$ cat src/rtl/if_pkg.sv
// Shared types and constants for the fetch-queue IF stage.
package if_pkg;

    localparam int FQ_XLEN = 32;
    localparam int FQ_ILEN = 32;

    localparam logic [FQ_XLEN-1:0] DEF_RESET_PC = 32'h2000;

    typedef struct packed {
        logic [FQ_XLEN-1:0] pc;
        logic [FQ_ILEN-1:0] inst;
        logic               jump;
    } fq_entry_t;

    function automatic int cnt_width(input int depth);
        return $clog2(depth + 1);
    endfunction

endpackage

$ cat src/rtl/if_fq_fifo.sv
// Circular FIFO of fetch entries with push, pop, flush and occupancy count.
// DEPTH must be a power of two so the pointers wrap naturally.
module if_fq_fifo
    import if_pkg::*;
#(
    parameter int  DEPTH = 4,
    localparam int PW    = $clog2(DEPTH),
    localparam int CW    = cnt_width(DEPTH)
) (
    input  logic          clk,
    input  logic          rst,
    input  logic          i_flush,
    input  logic          i_push,
    input  fq_entry_t     i_data,
    input  logic          i_pop,
    output fq_entry_t     o_head,
    output logic [CW-1:0] o_count
);

    fq_entry_t     r_mem [DEPTH];
    logic [PW-1:0] r_head;
    logic [PW-1:0] r_tail;
    logic [CW-1:0] r_count;
    logic          w_doPush;
    logic          w_doPop;

    assign w_doPush = i_push;
    assign w_doPop  = i_pop & (r_count != '0);

    always_ff @(posedge clk) begin
        if (rst || i_flush) begin
            r_head  <= '0;
            r_tail  <= '0;
            r_count <= '0;
        end else begin
            if (w_doPush) r_tail <= r_tail + PW'(1);
            if (w_doPop)  r_head <= r_head + PW'(1);
            case ({w_doPush, w_doPop})
                2'b10:   r_count <= r_count + CW'(1);
                2'b01:   r_count <= r_count - CW'(1);
                default: r_count <= r_count;
            endcase
        end
    end

    // Storage carries no reset; only entries between head and tail are ever observed.
    always_ff @(posedge clk) begin
        if (w_doPush && !i_flush && !rst) begin
            r_mem[r_tail] <= i_data;
        end
    end

    assign o_head  = r_mem[r_head];
    assign o_count = r_count;

    pushNeverFull: assert property (@(posedge clk) disable iff (rst)
        (w_doPush && !i_flush && !w_doPop) |-> (r_count < CW'(DEPTH)));

endmodule

$ cat src/rtl/if_fetch_queue.sv
// Instruction-fetch stage: credit-limited IM issue into a DEPTH-entry fetch queue.
// Optional macro IF_FQ_BYPASS_EN presents a response arriving at an empty queue the same cycle.
module if_fetch_queue
    import if_pkg::*;
#(
    parameter int               XLEN     = FQ_XLEN,
    parameter int               ILEN     = FQ_ILEN,
    parameter int               DEPTH    = 4,
    parameter logic [XLEN-1:0]  RESET_PC = DEF_RESET_PC,
    localparam int              CW       = cnt_width(DEPTH)
) (
    input  logic            clk,
    input  logic            rst,
    output logic [XLEN-1:0] bpu_pc,
    input  logic [XLEN-1:0] bpu_next_pc,
    input  logic            bpu_next_jump,
    input  logic            redirect,
    input  logic [XLEN-1:0] redirect_pc,
    output logic [XLEN-1:0] IM_r_addr,
    output logic            IM_r_en,
    input  logic [ILEN-1:0] IM_r_data,
    output logic [XLEN-1:0] IF_out_pc,
    output logic [ILEN-1:0] IF_out_inst,
    output logic            IF_out_jump,
    output logic            IF_valid,
    input  logic            DC_ready,
    output logic [CW-1:0]   fq_count
);

    logic [XLEN-1:0] r_pc;
    logic            r_inflightV;
    logic [XLEN-1:0] r_inflightPc;
    logic            r_inflightJump;

    logic [XLEN-1:0] w_addr;
    fq_entry_t       w_inEntry;
    fq_entry_t       w_fifoHead;
    fq_entry_t       w_outEntry;
    logic [CW-1:0]   w_fifoCount;
    logic            w_fifoEmpty;
    logic            w_bypass;
    logic            w_show;
    logic            w_ifValid;
    logic            w_popFire;
    logic            w_fifoPop;
    logic            w_push;
    logic [CW:0]     w_occ;
    logic            w_creditOk;
    logic            w_issue;

    assign w_addr      = redirect ? redirect_pc : r_pc;
    assign w_fifoEmpty = (w_fifoCount == '0);
    assign w_inEntry   = '{pc: r_inflightPc, inst: IM_r_data, jump: r_inflightJump};

`ifdef IF_FQ_BYPASS_EN
    assign w_bypass = w_fifoEmpty & r_inflightV & ~redirect & ~rst;
`else
    assign w_bypass = 1'b0;
`endif

    assign w_show     = (~w_fifoEmpty | w_bypass) & ~rst;
    assign w_ifValid  = w_show & ~redirect;
    assign w_popFire  = w_ifValid & DC_ready;
    assign w_fifoPop  = w_popFire & ~w_fifoEmpty;
    // A bypassed entry taken by DC this cycle never enters the queue.
    assign w_push     = r_inflightV & ~redirect & ~(w_bypass & DC_ready);

    // Occupancy the queue will have once the in-flight response lands; a new
    // request is only safe if that still leaves room for its own response.
    assign w_occ      = {1'b0, w_fifoCount} + {{CW{1'b0}}, r_inflightV}
                        - {{CW{1'b0}}, w_popFire};
    assign w_creditOk = (w_occ < (CW+1)'(DEPTH));
    assign w_issue    = ~rst & (redirect | w_creditOk);

    always_ff @(posedge clk) begin
        if (rst) begin
            r_pc           <= RESET_PC;
            r_inflightV    <= 1'b0;
            r_inflightPc   <= '0;
            r_inflightJump <= 1'b0;
        end else if (w_issue) begin
            r_pc           <= bpu_next_pc;
            r_inflightV    <= 1'b1;
            r_inflightPc   <= w_addr;
            r_inflightJump <= bpu_next_jump;
        end else begin
            r_inflightV    <= 1'b0;
        end
    end

    if_fq_fifo #(
        .DEPTH   (DEPTH)
    ) u_fifo (
        .clk     (clk),
        .rst     (rst),
        .i_flush (redirect),
        .i_push  (w_push),
        .i_data  (w_inEntry),
        .i_pop   (w_fifoPop),
        .o_head  (w_fifoHead),
        .o_count (w_fifoCount)
    );

    assign w_outEntry  = w_bypass ? w_inEntry : w_fifoHead;

    assign bpu_pc      = w_addr;
    assign IM_r_addr   = w_addr;
    assign IM_r_en     = w_issue;
    assign IF_valid    = w_ifValid;
    assign IF_out_pc   = w_show ? w_outEntry.pc   : '0;
    assign IF_out_inst = w_show ? w_outEntry.inst : '0;
    assign IF_out_jump = w_show ? w_outEntry.jump : 1'b0;
    assign fq_count    = w_fifoCount;

endmodule
$ cat config.mk
export PLATFORM = asap7
export DESIGN_NAME = if_fetch_queue
export DESIGN_NICKNAME = d
export VERILOG_FILES = /design/src/rtl/if_pkg.sv /design/src/rtl/if_fq_fifo.sv /design/src/rtl/if_fetch_queue.sv
export SDC_FILE = /design/constraint.sdc
export NUM_CORES = 1
export LEC_CHECK = 0
export BUFFER_PORTS_ARGS = -buffer_cell BUFx2_ASAP7_75t_R
export CELL_PAD_IN_SITES_DETAIL_PLACEMENT = 1
export CELL_PAD_IN_SITES_GLOBAL_PLACEMENT = 1
export CORE_MARGIN = 1
export CORE_UTILIZATION = 42
export CORNER = TC
export CTS_BUF_LIST = BUFx4_ASAP7_75t_R BUFx8_ASAP7_75t_R BUFx16f_ASAP7_75t_R
export DETAILED_ROUTE_END_ITERATION = 16
export GPL_TIMING_DRIVEN = 1
export PLACE_DENSITY = 0.81
export SYNTH_ARGS = -nofsm -noshare
export SYNTH_HDL_FRONTEND = slang
export SYNTH_SLANG_ARGS = --single-unit
export TNS_END_PERCENT = 1
$ cat constraint.sdc
# times in ps, capacitances in fF
create_clock -name clk -period 276 [get_ports clk]
set_input_delay 55.2 -clock clk [delete_from_list [all_inputs] [get_ports clk]]
set_output_delay 55.2 -clock clk [all_outputs]
set_load 5 [all_outputs]
==> Word level (Yosys, flattened, before mapping) <==
Memories as Yosys holds them, arrays and structs flattened. A register that Yosys moved wholly into a read port is not among the register bits.
Index checks and enable logic that the tools add are counted.
{ "word_totals": {"out_inout_bits": 134, "ff_bits": 73, "n_memories": 1, "ramBits": 260, "latchBits": 0, "rom_bits": 0} }
{ "mem_list": {"columns": ["name", "depth", "word_bits", "read_ports", "rd_ports_with_merged_regs", "wr", "line", "rtl"], "rows": [
  ["u_fifo.r_mem", 4, 65, 1, 1, 1, "if_fq_fifo.sv:20", "fq_entry_t r_mem [DEPTH];"]
]} }
{ "classes": {"bitwise": 11, "mux": 10, "addsub": 6, "order_cmp": 1, "shifts": 0, "n_reduce_logical": 8, "eq_ne": 2, "n_mul": 0, "n_div": 0} }
{ "op_table": {"columns": ["operator", "count"], "rows": [
  ["32-bit 2-to-1 mux", 3],
  ["1-bit bitwise AND", 7],
  ["3-bit case mux with 2 select lines", 1],
  ["2-bit by 1-bit adder with 2-bit output (second input constant)", 2],
  ["3-bit by 1-bit adder with 4-bit output", 1],
  ["4-bit by 3-bit < comparator with 1-bit output (second input constant)", 1],
  ["1-bit 2-to-1 mux", 4],
  ["2-bit 2-to-1 mux", 2],
  ["4-bit by 1-bit subtractor with 4-bit output", 1],
  ["3-bit by 1-bit adder with 3-bit output (second input constant)", 1],
  ["3-bit zero test", 1],
  ["1-bit NOT", 3],
  ["3-bit nonzero test", 1],
  ["3-bit by 1-bit subtractor with 3-bit output (second input constant)", 1],
  ["2-bit by 1-bit equality test with 1-bit output (second input constant)", 1],
  ["2-bit equality test (second input constant)", 1],
  ["1-bit logical AND", 2],
  ["1-bit zero test", 2],
  ["2-bit nonzero test", 1],
  ["1-bit logical OR", 1],
  ["1-bit bitwise OR", 1]
]} }

==> Longest topological paths before layout <==
Gate-level depths: netlist (run 1).
{ "depth": {"depth_word": 10, "mapped_depth": 8, "ltp_nobuf": 4} }

==> By module <==
Synthesis (run 1) repeated with hierarchy kept, for this count alone.
{ "unflattened": {"cells_unflattened": 1833, "area_unflattened_um2": 225.407} }
{ "by_module_without_submodules": {"columns": ["mod", "cells_each", "n_inst", "area_each_um2", "seq_area_each_um2"], "rows": [
  ["if_fq_fifo", 1386, 1, 173.458, 78.440],
  ["if_fetch_queue", 447, 1, 51.949, 19.246]
]} }

==> Worst setup path before layout (run 1) <==
Ideal clock, no wire load.
{ "synth_timing": {"kind": "input to output", "startpoint": "input redirect", "endpoint": "output bpu_pc[6]", "path_slack_ps": -12.2, "required_ps": 220.8, "stages": 6, "arrival_time_ps": 233.0, "path_cell_list": "BUFx3 BUFx3 BUFx3 NOR2x1 AO21x1 BUFx2"} }
{ "synth_between": {"elab_chain_len": 1} }
{ "synth_lines": {"columns": ["item", "line", "rtl"], "rows": [
  ["start, declared", "if_fetch_queue.sv:17", "input logic redirect,"],
  ["32-bit 2-to-1 mux", "if_fetch_queue.sv:51", "assign w_addr = redirect ? redirect_pc : r_pc;"],
  ["end, declared", "if_fetch_queue.sv:14", "output logic [XLEN-1:0] bpu_pc,"]
]} }
Every way passes these cells.

==> results by group, run 1 <==
Clock tree
  • CTS Sinks: 335
  • Total CTS buffers: 20
  • TritonCTS clock tree: done
  • Reg clk slew, reported paths: approximately 19 ps
  • CTS Buffer Depth: 3
  • CTS H-tree depth: 1
  • Insertion delay to the later sink of the worst-skew pair: around 92 ps
  • Root Driver: BUFx8

Yosys
  • XOR/XNOR Fraction of Synth Area: less than 1%
  • Synth Flop Type: DFFHQNx1
  • Largest family of logic cells by synthesized area: compound AO/OA/AOI/OAI gates
  • Top cell type's share of synthesized area: 42.8%
  • Simple-Gate Fraction of Synth Area: 20.4%
  • Top cells by area, synth: DFFHQNx1 (43%), OA211x2 (9.9%), OA21x2 (8.9%)
  • Post-synthesis sequential area ratio: 42.8%
  • Count of different cell masters after synthesis: 31
  • Adder-cell share of the synthesized area: 0%
  • Post-synthesis async set-or-reset flop share: 0%
  • Syn avg cell area: 0.126 um^2
  • Cells after Synth: 1812
  • Flip-flop and latch count after synthesis: roughly 340
  • Synth area leader: DFFHQNx1
  • YS warnings: 1
  • Synth Cell Area: approximately 230 um^2
  • Syn_nets: approximately 1900
  • Compound-cell area share of the yosys netlist: 25.5%

Critical path
  • Crit end category: primary output
  • Worst Path Required: 221 ps
  • Startpoint class of the critical path: flip-flop
  • CP max FO: 28
  • WP data arrival: about 340 ps
  • Worst Path Class, Setup: flip-flop to primary output

STA
  • Hold_ws: 4.47 ps
  • Fin crit period: roughly 400 ps
  • Max-slew violations: 0
  • Relative slew margins: between 50% and 60%
  • Hold Fails Final Rpt: 0
  • RSZ-0062 raised after global routing: true
  • Worst slew pin tran: between 150 and 200 ps
  • Clock Skew: about 9.8 ps
  • Setup violators final: ~140
  • Period utilization: 142%
  • Fmax achieved: about 2600 MHz
  • Final WS setup: -115 ps

Detailed routing
  • Initial DRC count: 289
  • DRC: 0
  • Detailed Routing Iterations Pass 1: 4
  • M4 WL: around 530 um
  • M2 WL: 2.25 mm
  • Total number of vias: between 15000 and 20000
  • Post-route ant nets: 0
  • DR WL M3: approximately 2.7 mm
  • Routed vias/inst: approximately 7.4
  • DR WL/cell: 2.49 um
  • Total Wirelength: between 5 and 6 mm

Floorplan
  • Die Y: roughly 25 um
  • DIE WIDTH: approximately 25 um
  • Placeable Area: approximately 530 um^2
  • Initial Util: between 40% and 50%
  • Die area: between 600 and 700 um^2
  • Rows: 85
  • IO Count: 235

Final layout
  • Final Util: 50.9%
  • Area growth from synthesis to layout: 18.9%
  • Final nets: around 2200
  • N_diodes: 0
  • Share of cells above drive strength 1: between 40% and 50%

Power
  • Pwr per Cell Area: 13600 nW/um^2
  • Pleak: ~290 nW
  • Worst IR drop on VDD: a little over 5 mV

Min path
  • Worst Hold Class: primary input to flip-flop

Global route
  • Largest net degree at the start of global routing: 63
  • First-pass GRT wire length: approximately 8.6 mm
  • Vias in the first global route: about 16000
  • Gr ovfl total: 0
  • GRT Total Usage: about a tenth

Placed design
  • IO Port Bufs: between 200 and 250
  • Routability cong.: around 0.6
  • Detailed Place HPWL: 3.79 mm

Run status
  • Status: finished, violations left
  • Violated checks: negative setup slack

Job
  • Max-cap violation count: 0
==> layout by cell type, fill, tap and decap left out, types with 2 or more instances in the layout <==
cell / netlist / routed
NOR2x1: 100 / 99
AO21x1: 159 / 131
DFFHQNx1: 335 / 330
OAI21x1: 2 / 2
XNOR2x2: 3 / 3
INVx1: 204 / 199
AND2x2: 72 / 71
BUFx4f: 1 / 17
AOI21x1: 4 / 4
BUFx10: 0 / 5
AND4x1: 3 / 3
OR3x1: 100 / 100
OA211x2: 194 / 194
AO21x2: 2 / 30
INVx2: 0 / 7
BUFx2: 137 / 183
OR4x1: 4 / 3
DFFHQNx2: 0 / 4
NOR2x2: 2 / 3
BUFx12f: 8 / 9
BUFx24: 0 / 2
AND3x1: 4 / 4
NAND2x1: 230 / 216
NAND2x2: 0 / 14
OA21x2: 199 / 199
BUFx16f: 0 / 21
BUFx6f: 10 / 76
BUFx8: 0 / 7
INVx3: 0 / 2
BUFx3: 27 / 138
CKINVDCx5p33: 0 / 2
OR2x2: 4 / 4
==> report_power, final <==
group,internal (mW),switching [mW],leakage (nW)
combinational,0.430,0.288,198
clock,0.577,0.545,12.5
sequential,1.71,0.144,76.0
total,2.72,0.977,286
==> routing by layer <==
layer	vias to the layer above	global-route usage, %	share of wire, %
M1	6488	-	-
M2	9312	24.3	40
M3	881	21.2	48
M4	149	2.73	9.4
M5	0	1.95	2.5
M6	0	0	0
M7	-	0	0
==> worst paths after layout <==
| path | cells past startpoint | start | slack [ps] | endpoint |
|---|---|---|---|---|
| setup / recovery | 6 | flip-flop | -115 | IF_out_pc[6] |
| hold / removal | 3 | IM_r_data[17] | 4 | u_fifo.r_mem[1][18] |
| setup reg to reg | 6 | r_inflightV | -5 | u_fifo.r_mem[1][27] |
| hold reg to reg | 1 | u_fifo.r_mem[1][57] | 56 | u_fifo.r_mem[1][57] |
==> repair_timing <==
action | 4_1_cts | 5_1_grt
gates cloned | 1 | 4
resized for setup | 225 | 51
setup buffers | 1 | 0
pin swaps | 8 | 14
hold buffers | 65 | 5
hold endpoints to repair | 97 | 6
setup endpoints to repair | 172 | 242
==> cells by family (layout without fill, tap and decap cells) <==
kind of cell / Yosys count / in the layout
flip-flops: 335 / 335
AND/OR/NAND/NOR: 524 / 524
AO/OA/AOI/OAI: 562 / 562
buffers and inverters: 387 / 673
XOR/XNOR: 4 / 4
==> worst max-delay path, stage by stage, from the launching register on <==
cell and delay [ps]:
DFFHQNx3 85, BUFx12f 31, BUFx24 34, NAND2x1 13
OA211x2 28, OA21x2 23, BUFx6f 19
==> through the flow <==
step	std cells	setup slack [ps]	total power [mW]	instance area (um^2)	TNS [ps]
detailed placement	2156	-14.5	2.57	249	-1022
CTS	2259	-115	3.69	268	-7883
finish	2268	-115	3.70	271	-7489
global route	2268	-129	3.79	271	-9347
floorplan	1812	-4.23	2.44	228	-308
global placement	2156	-13.3	2.55	249	-803
==> final cells by class <==
class                      count  area [um^2]
fill                        3469          262
clock inverter                10         1.76
timing repair buffer         433         43.5
multi-input combinational   1090          107
tap                          170         4.96
clock buffer                  26         7.32
inverter                     204         9.03
sequential                   335         97.8
==> cells in the mapped netlist, drive strengths merged, types with 2 or more instances <==
| master | instances |
|---|---|
| OR3 | 100 |
| NAND2 | 230 |
| INV | 204 |
| AND3 | 4 |
| OAI21 | 2 |
| OA21 | 199 |
| BUF | 183 |
| AOI21 | 4 |
| NOR2 | 102 |
| AO21 | 161 |
| OA211 | 194 |
| AND2 | 72 |
| DFFHQN | 335 |
| XNOR2 | 3 |
| OR4 | 4 |
| AND4 | 4 |
| OR2 | 5 |
==> state kept, by name (all words and copies together) (netlist names), named ones only <==
register / flops
u_fifo.r_mem: 260
r_inflightJump: 1
r_pc: 32
u_fifo.r_head: 2
u_fifo.o_count: 3
r_inflightPc: 32
r_inflightV: 1
u_fifo.r_tail: 2
(Power assumes the default switching activity.)
==> run 2, diff against run 1 <==
--- a/config.mk
+++ b/config.mk
@@ -15,6 +15,7 @@
 export DETAILED_ROUTE_END_ITERATION = 16
 export GPL_TIMING_DRIVEN = 1
 export PLACE_DENSITY = 0.81
+export REMOVE_ABC_BUFFERS = 1
 export SYNTH_ARGS = -nofsm -noshare
 export SYNTH_HDL_FRONTEND = slang
 export SYNTH_SLANG_ARGS = --single-unit
==> constraint.sdc (replaced) <==
# times in ps, capacitances in fF
create_clock -name clk -period 276 [get_ports clk]
set_input_delay 55.2 -clock clk [delete_from_list [all_inputs] [get_ports clk]]
set_output_delay 55.2 -clock clk [all_outputs]
set_load 2 [all_outputs]
==> results by group, run 2 (same netlist as run 1, synthesis figures left out) <==
STA
  • Sum Neg Setup Slack: -6603 ps (+886 ps)
  • Relative slew margins: 59.6% (+6.8 points)
  • Period utilization: 135% (-6.7 points)
  • Fmax achieved: 2680 MHz (+5.0%)
  • Max-slew violations: 0 (unchanged)
  • Hold_ws: 6.05 ps (+1.58 ps)
  • Fin crit period: 373 ps (-18.5 ps)
  • RSZ-0062 raised after global routing: true
  • Setup violators final: 128 (-10%)
  • Hold Fails Final Rpt: 0 (unchanged)
  • Worst slew pin tran: 129 ps (-21.7 ps)
  • Final WS setup: -96.9 ps (+18.5 ps)
  • Clock Skew: 11.1 ps (+1.35 ps)

Power
  • Worst IR drop on VDD: 4.83 mV (-3.8%)
  • Combinational share of power: 18.3% (-1.2 points)
  • NetSw: 908 uW (-7.1%)
  • P_int: 2.70 mW (-0.82%)
  • Pleak: 271 nW (-5.2%)
  • Sw Share: 25.2% (-1.2 points)
  • Clock share of power: 30.4% (about the same)
  • Seq pwr share: 51.3% (+1.1 points)
  • Pwr per Cell Area: 13600 nW/um^2 (about the same)
  • Total Power: 3.60 mW (-2.5%)

Critical path
  • Crit-path slowest cell: DFFHQNx3
  • Worst Path Required: 221 ps (about the same)
  • CP max FO: 14 (-50%)
  • Worst path top cell family by delay: buffers and inverters
  • Worst Path Class, Setup: flip-flop to primary output
  • Crit end category: primary output
  • Startpoint class of the critical path: flip-flop
  • Crit path buf inv count: 3 (unchanged)
  • Crit path cell chain: BUFx6f -> BUFx6f -> NAND2x1 -> OA211x2 -> OA21x2 -> BUFx2
  • WP data arrival: 318 ps (-19 ps)
  • Most common cell on crit path: BUFx6f
  • Max incr delay on CP: 77 ps (-8 ps)

Run status
  • Violated checks: negative setup slack
  • Status: finished, violations left

Final layout
  • N_diodes: 0 (unchanged)
  • Footprint of the multi-input gates: 106 um^2 (-0.97%)
  • Post-route insts no fill: 2245 (-1.0%)
  • Share of cells above drive strength 1: 45.7% (-2.2 points)
  • Area growth from synthesis to layout: 15.9%
  • Largest register FFs: 260 (unchanged)
  • Seq. cell area: 97.8 um^2 (about the same)
  • Final nets: 2162 (-1.1%)
  • Top reg by flops: u_fifo.r_mem
  • # fillers: 3558 (+2.6%)
  • Commonest non-fill, non-tap cell in the layout: DFFHQNx1
  • Most frequent cells in the layout: DFFHQNx1 (329), NAND2x1 (230), BUFx2 (225)
  • Largest regs: u_fifo.r_mem: 260 flops, r_inflightPc: 32 flops, r_pc: 32 flops
  • Final Util: 49.6% (-1.3 points)
  • Post-route cell area: 264 um^2 (-2.5%)

Placed design
  • Post-DP Area: 248 um^2 (-0.37%)
  • DP Cell Count: 2142 (-0.65%)
  • Pre-CTS WS: -7.96 ps (+6.56 ps)
  • IO Port Bufs: 234 (unchanged)
  • Detailed Place HPWL: 3.63 mm (-4.4%)
  • Routability cong.: 0.546 (-6.4%)

Detailed routing
  • M2 WL: 2.09 mm (-6.8%)
  • Post-route ant nets: 0 (unchanged)
  • Total number of vias: 16394 (-2.6%)
  • DRC: 0 (unchanged)
  • M4 WL: 450 um (-15%)
  • DR WL/cell: 2.39 um (-3.9%)
  • DR WL M3: 2.69 mm (-1.6%)
  • Initial DRC count: 275 (-4.8%)
  • Max layer used: M5
  • Detailed Routing Iterations Pass 1: 5 (+1)
  • Total Wirelength: 5.37 mm (-4.9%)
  • Routed vias/inst: 7.30 (-1.6%)

Clock tree
  • TritonCTS clock tree: done
  • Root Driver: BUFx8
  • Reg clk slew, reported paths: 17 ps (-2 ps)
  • CTS Buffer Depth: 3 (unchanged)
  • Insertion delay to the later sink of the worst-skew pair: 93 ps (about the same)
  • Total CTS buffers: 20 (unchanged)
  • CTS Sinks: 335 (unchanged)
  • CTS H-tree depth: 1 (unchanged)

Floorplan
  • Rows: 85 (unchanged)
  • DIE WIDTH: 25.3 um (unchanged)
  • IO Count: 235 (unchanged)
  • Placeable Area: 533 um^2 (unchanged)
  • Die area: 640 um^2 (unchanged)
  • Initial Util: 42.8% (unchanged)
  • Die Y: 25.3 um (unchanged)

Global route
  • GRT Total Usage: 9.94% (-0.39 points)
  • First-pass GRT wire length: 8.35 mm (-3.1%)
  • Gr ovfl total: 0 (unchanged)
  • Largest net degree at the start of global routing: 50 (-21%)
  • Vias in the first global route: 15965 (-1.7%)

Job
  • Max-cap violation count: 0 (unchanged)

Min path
  • Worst Hold Class: primary input to flip-flop
-- run 2: cell count changes in the layout (fill, tap and decap cells not counted), moves of 3 or more --
cell / delta
BUFx2: +42
BUFx6f: -27
BUFx3: -21
AO21x1: +20
AO21x2: -20
BUFx4f: -17
NAND2x1: +14
NAND2x2: -14
BUFx10: +3
-- run 2: worst paths after layout --
path	startpoint	endpoint	slack, ps	depth (start not counted)
min	IM_r_data[2]	u_fifo.r_mem[0][3]	6	3
max reg2reg	u_fifo.o_count[0]	r_pc[7]	-19	5
max	flip-flop	IF_out_pc[30]	-97	6
min reg2reg	u_fifo.r_mem[1][57]	u_fifo.r_mem[1][57]	55	1
-- run 2: worst reg2reg max path, stage delays in order, from the launching register on --
cell,delay (ps)
DFFHQNx2,78
OR3x1,36
AO21x2,33
BUFx10,32
OR3x1,65
OA211x2,39
-- run 2: layer usage --
layer | vias to the layer above | global-route usage [%]
M5 | 0 | 1.64
M4 | 145 | 2.99
M1 | 6442 | -
M7 | - | 0
M6 | 0 | 0
M2 | 9103 | 21.9
M3 | 704 | 21.5
-- run 2: final cells by class --
type | count | area share, %
inverter | 204 | 3.41
timing repair buffer | 410 | 14.6
tap | 170 | 1.88
sequential | 335 | 37.0
multi-input combinational | 1090 | 40.0
clock inverter | 9 | 0.359
clock buffer | 27 | 2.78
-- run 2: repair_timing --
| item | CTS | global route |
|---|---|---|
| hold endpoints to repair | 97 | 0 |
| hold buffers | 65 | 0 |
| setup endpoints to repair | 183 | 245 |
| gates resized for setup | 80 | 38 |
| setup buffers | 0 | 2 |
| pin swaps | 20 | 43 |
-- run 2: power groups by stage --
stage,clock network (mW),logic (mW),registers (mW)
floorplan,0,0.504,1.88
global placement,0,0.616,1.89
detailed placement,0,0.629,1.90
CTS,1.11,0.657,1.85
global route,1.15,0.693,1.86
finish,1.10,0.660,1.85
==> run 3, diff against run 2 <==
--- a/config.mk
+++ b/config.mk
@@ -14,7 +14,7 @@
 export CTS_BUF_LIST = BUFx4_ASAP7_75t_R BUFx8_ASAP7_75t_R BUFx16f_ASAP7_75t_R
 export DETAILED_ROUTE_END_ITERATION = 16
 export GPL_TIMING_DRIVEN = 1
-export PLACE_DENSITY = 0.81
+export PLACE_DENSITY = 0.89
 export REMOVE_ABC_BUFFERS = 1
 export SYNTH_ARGS = -nofsm -noshare
 export SYNTH_HDL_FRONTEND = slang
==> constraint.sdc (replaced) <==
# times in ps, capacitances in fF
create_clock -name clk -period 320 [get_ports clk]
set_input_delay 64 -clock clk [delete_from_list [all_inputs] [get_ports clk]]
set_output_delay 64 -clock clk [all_outputs]
set_load 2 [all_outputs]
==> results by group, run 3 (same netlist as run 1, synthesis figures left out) <==
Run status
  • Status: finished, violations left
  • Violated checks: negative setup slack

Detailed routing
  • Total number of vias: 16339 (-0.34%)
  • DR WL/cell: 2.47 um (+3.2%)
  • Post-route ant nets: 0 (unchanged)
  • Initial DRC count: 309 (+12%)
  • M4 WL: 511 um (+14%)
  • M2 WL: 2.04 mm (-2.5%)
  • Total Wirelength: 5.42 mm (+0.82%)
  • DRC: 0 (unchanged)
  • Routed vias/inst: 7.45 (+2.0%)
  • DR WL M3: 2.73 mm (+1.4%)
  • Detailed Routing Iterations Pass 1: 4 (-1)

Power
  • Pleak: 265 nW (-2.3%)
  • Total Power: 3.01 mW (-16%)
  • Combinational share of power: 18.4% (about the same)
  • Sw Share: 25.4% (+0.17 points)
  • Seq pwr share: 53.0% (+1.7 points)
  • Worst IR drop on VDD: 4.73 mV (-2.1%)
  • NetSw: 764 uW (-16%)
  • P_int: 2.25 mW (-17%)
  • Pwr per Cell Area: 11600 nW/um^2 (-15%)
  • Clock share of power: 28.6% (-1.8 points)

Critical path
  • Crit path buf inv count: 3 (unchanged)
  • Worst Path Class, Setup: flip-flop to primary output
  • Crit end category: primary output
  • R2R depth: 6 (+1)
  • Worst Path Required: 256 ps (+35 ps)
  • Worst path depth: 5 (-1)
  • Critical R2R Launch: u_fifo.o_count[1]
  • WP data arrival: 328 ps (+10 ps)
  • Flop-to-flop setup slack: 5 ps (+25 ps)
  • Max incr delay on CP: 86 ps (+9 ps)
  • Startpoint class of the critical path: flip-flop
  • Crit-path slowest cell: DFFHQNx3
  • Worst path top cell family by delay: flip-flops
  • CP max FO: 29 (+15)
  • R2r endpoint: r_pc[10]
  • Crit path cell chain: BUFx6f -> BUFx16f -> OA211x2 -> OA21x2 -> BUFx2

Placed design
  • Routability cong.: 0.570 (+4.4%)
  • Detailed Place HPWL: 3.62 mm (-0.15%)
  • Post-DP Area: 245 um^2 (-1.1%)
  • IO Port Bufs: 234 (unchanged)
  • DP Cell Count: 2115 (-1.3%)
  • Pre-CTS WS: 7.74 ps (+15.7 ps)

Clock tree
  • CTS Sinks: 335 (unchanged)
  • CTS H-tree depth: 1 (unchanged)
  • CTS Buffer Depth: 3 (unchanged)
  • Total CTS buffers: 19 (-5.0%)
  • Reg clk slew, reported paths: 19 ps (+2 ps)
  • Insertion delay to the later sink of the worst-skew pair: 89 ps (-4 ps)
  • TritonCTS clock tree: done
  • Root Driver: BUFx8

Final layout
  • Commonest non-fill, non-tap cell in the layout: DFFHQNx1
  • Final nets: 2114 (-2.2%)
  • Share of cells above drive strength 1: 44.1% (-1.7 points)
  • Largest register FFs: 260 (unchanged)
  • N_diodes: 0 (unchanged)
  • Post-route insts no fill: 2194 (-2.3%)
  • Largest regs: u_fifo.r_mem: 260 flops, r_inflightPc: 32 flops, r_pc: 32 flops
  • Post-route cell area: 259 um^2 (-2.0%)
  • Final Util: 48.6% (-0.98 points)
  • Most frequent cells in the layout: DFFHQNx1 (331), BUFx2 (244), NAND2x1 (222)
  • Top reg by flops: u_fifo.r_mem
  • Area growth from synthesis to layout: 13.6%
  • # fillers: 3480 (-2.2%)

STA
  • Fin crit period: between 300 and 400 ps
  • Sum Neg Setup Slack: -4322 ps (+2281 ps)
  • Hold Fails Final Rpt: 0 (unchanged)
  • Worst slew pin tran: 130 ps (+0.966 ps)
  • RSZ-0062 raised after global routing: true
  • Fmax achieved: 2550 MHz
  • Period utilization: 122%
  • Final WS setup: -71.6 ps (+25.3 ps)
  • Clock Skew: 9.32 ps (-1.79 ps)
  • Hold_ws: 5.03 ps (-1.02 ps)
  • Max-slew violations: 0 (unchanged)
  • Relative slew margins: 59.3% (-0.30 points)
  • Setup violators final: 66 (-48%)

Min path
  • Hold_sp: bpu_next_pc[15]
  • Worst Hold Class: primary input to flip-flop
  • Hold Path Sink: r_pc[15]
  • Hold depth: 2 (-1)

Global route
  • Largest net degree at the start of global routing: 67 (+34%)
  • Gr ovfl total: 0 (unchanged)
  • Vias in the first global route: 15907 (-0.36%)
  • GRT Total Usage: 9.74% (-0.20 points)
  • First-pass GRT wire length: 8.19 mm (-1.9%)

Floorplan
  • Placeable Area: 533 um^2 (unchanged)
  • Rows: 85 (unchanged)
  • Initial Util: 42.8% (unchanged)
  • IO Count: 235 (unchanged)
  • Die area: 640 um^2 (unchanged)
  • DIE WIDTH: 25.3 um (unchanged)
  • Die Y: 25.3 um (unchanged)

Job
  • Max-cap violation count: 0 (unchanged)
-- run 3: cell types whose count changed in the layout (fill, tap and decap cells not counted), sizes merged --
| cell | delta |
|---|---|
| BUF | -51 |
| CKINVDC | -1 |
| INV | +1 |
-- run 3: power by group through the flow --
stage / sequential, mW / combinational (mW) / clock (mW)
after global placement: 1.63 / 0.529 / 0
final: 1.60 / 0.554 / 0.862
after detailed placement: 1.63 / 0.539 / 0
after floorplan: 1.62 / 0.435 / 0
after global routing: 1.61 / 0.582 / 0.897
after CTS: 1.60 / 0.548 / 0.867
-- run 3: layer usage --
layer | share of wire [%] | global-route usage, %
M7 | 0 | 0
M6 | 0 | 0
M5 | 2.5 | 1.62
M4 | 9.4 | 2.86
M3 | 50 | 21.2
M2 | 38 | 21.3
-- run 3: worst max path at each step --
stage	start	end	slack, ps
2_1_floorplan	flip-flop	IF_out_inst[0]	-769
3_3_place_gp	redirect	IM_r_en	13
3_5_place_dp	u_fifo.o_count[1]	IF_out_pc[23]	8
4_1_cts	flip-flop	IF_out_pc[10]	-68
5_1_grt	flip-flop	IF_out_pc[30]	-82
6_report	flip-flop	IF_out_inst[3]	-72
-- run 3: worst register-to-register path, delay by kind of cell, from the launching register on --
| kind | cells | stage delay (ps) |
|---|---|---|
| and+or+nand+nor | 2 | 93 |
| DFF | 1 | 74 |
| buffers and inverters | 2 | 67 |
| AOI/OAI and AO/OA | 2 | 75 |
-- run 3: cell type report --
class                   count  area [um^2]  share of cell area (%)
repair buffers            363         34.3                    13.2
clock buffers              23         6.43                    2.48
flip-flops and latches    335         97.8                    37.7
multi-input cells        1090          106                    40.9
inverters                 204         8.95                    3.46
clock inverters             9        0.583                   0.225
well taps                 170         4.96                    1.91
-- run 3: repair_timing --
action | in CTS | in global routing
endpoints found under the setup margin | 66 | 80
endpoints found under the hold margin | 36 | 14
setup buffers | 5 | 7
cloned | 0 | 5
hold buffers | 20 | 11
resized for setup | 19 | 51
pin swaps | 2 | 13
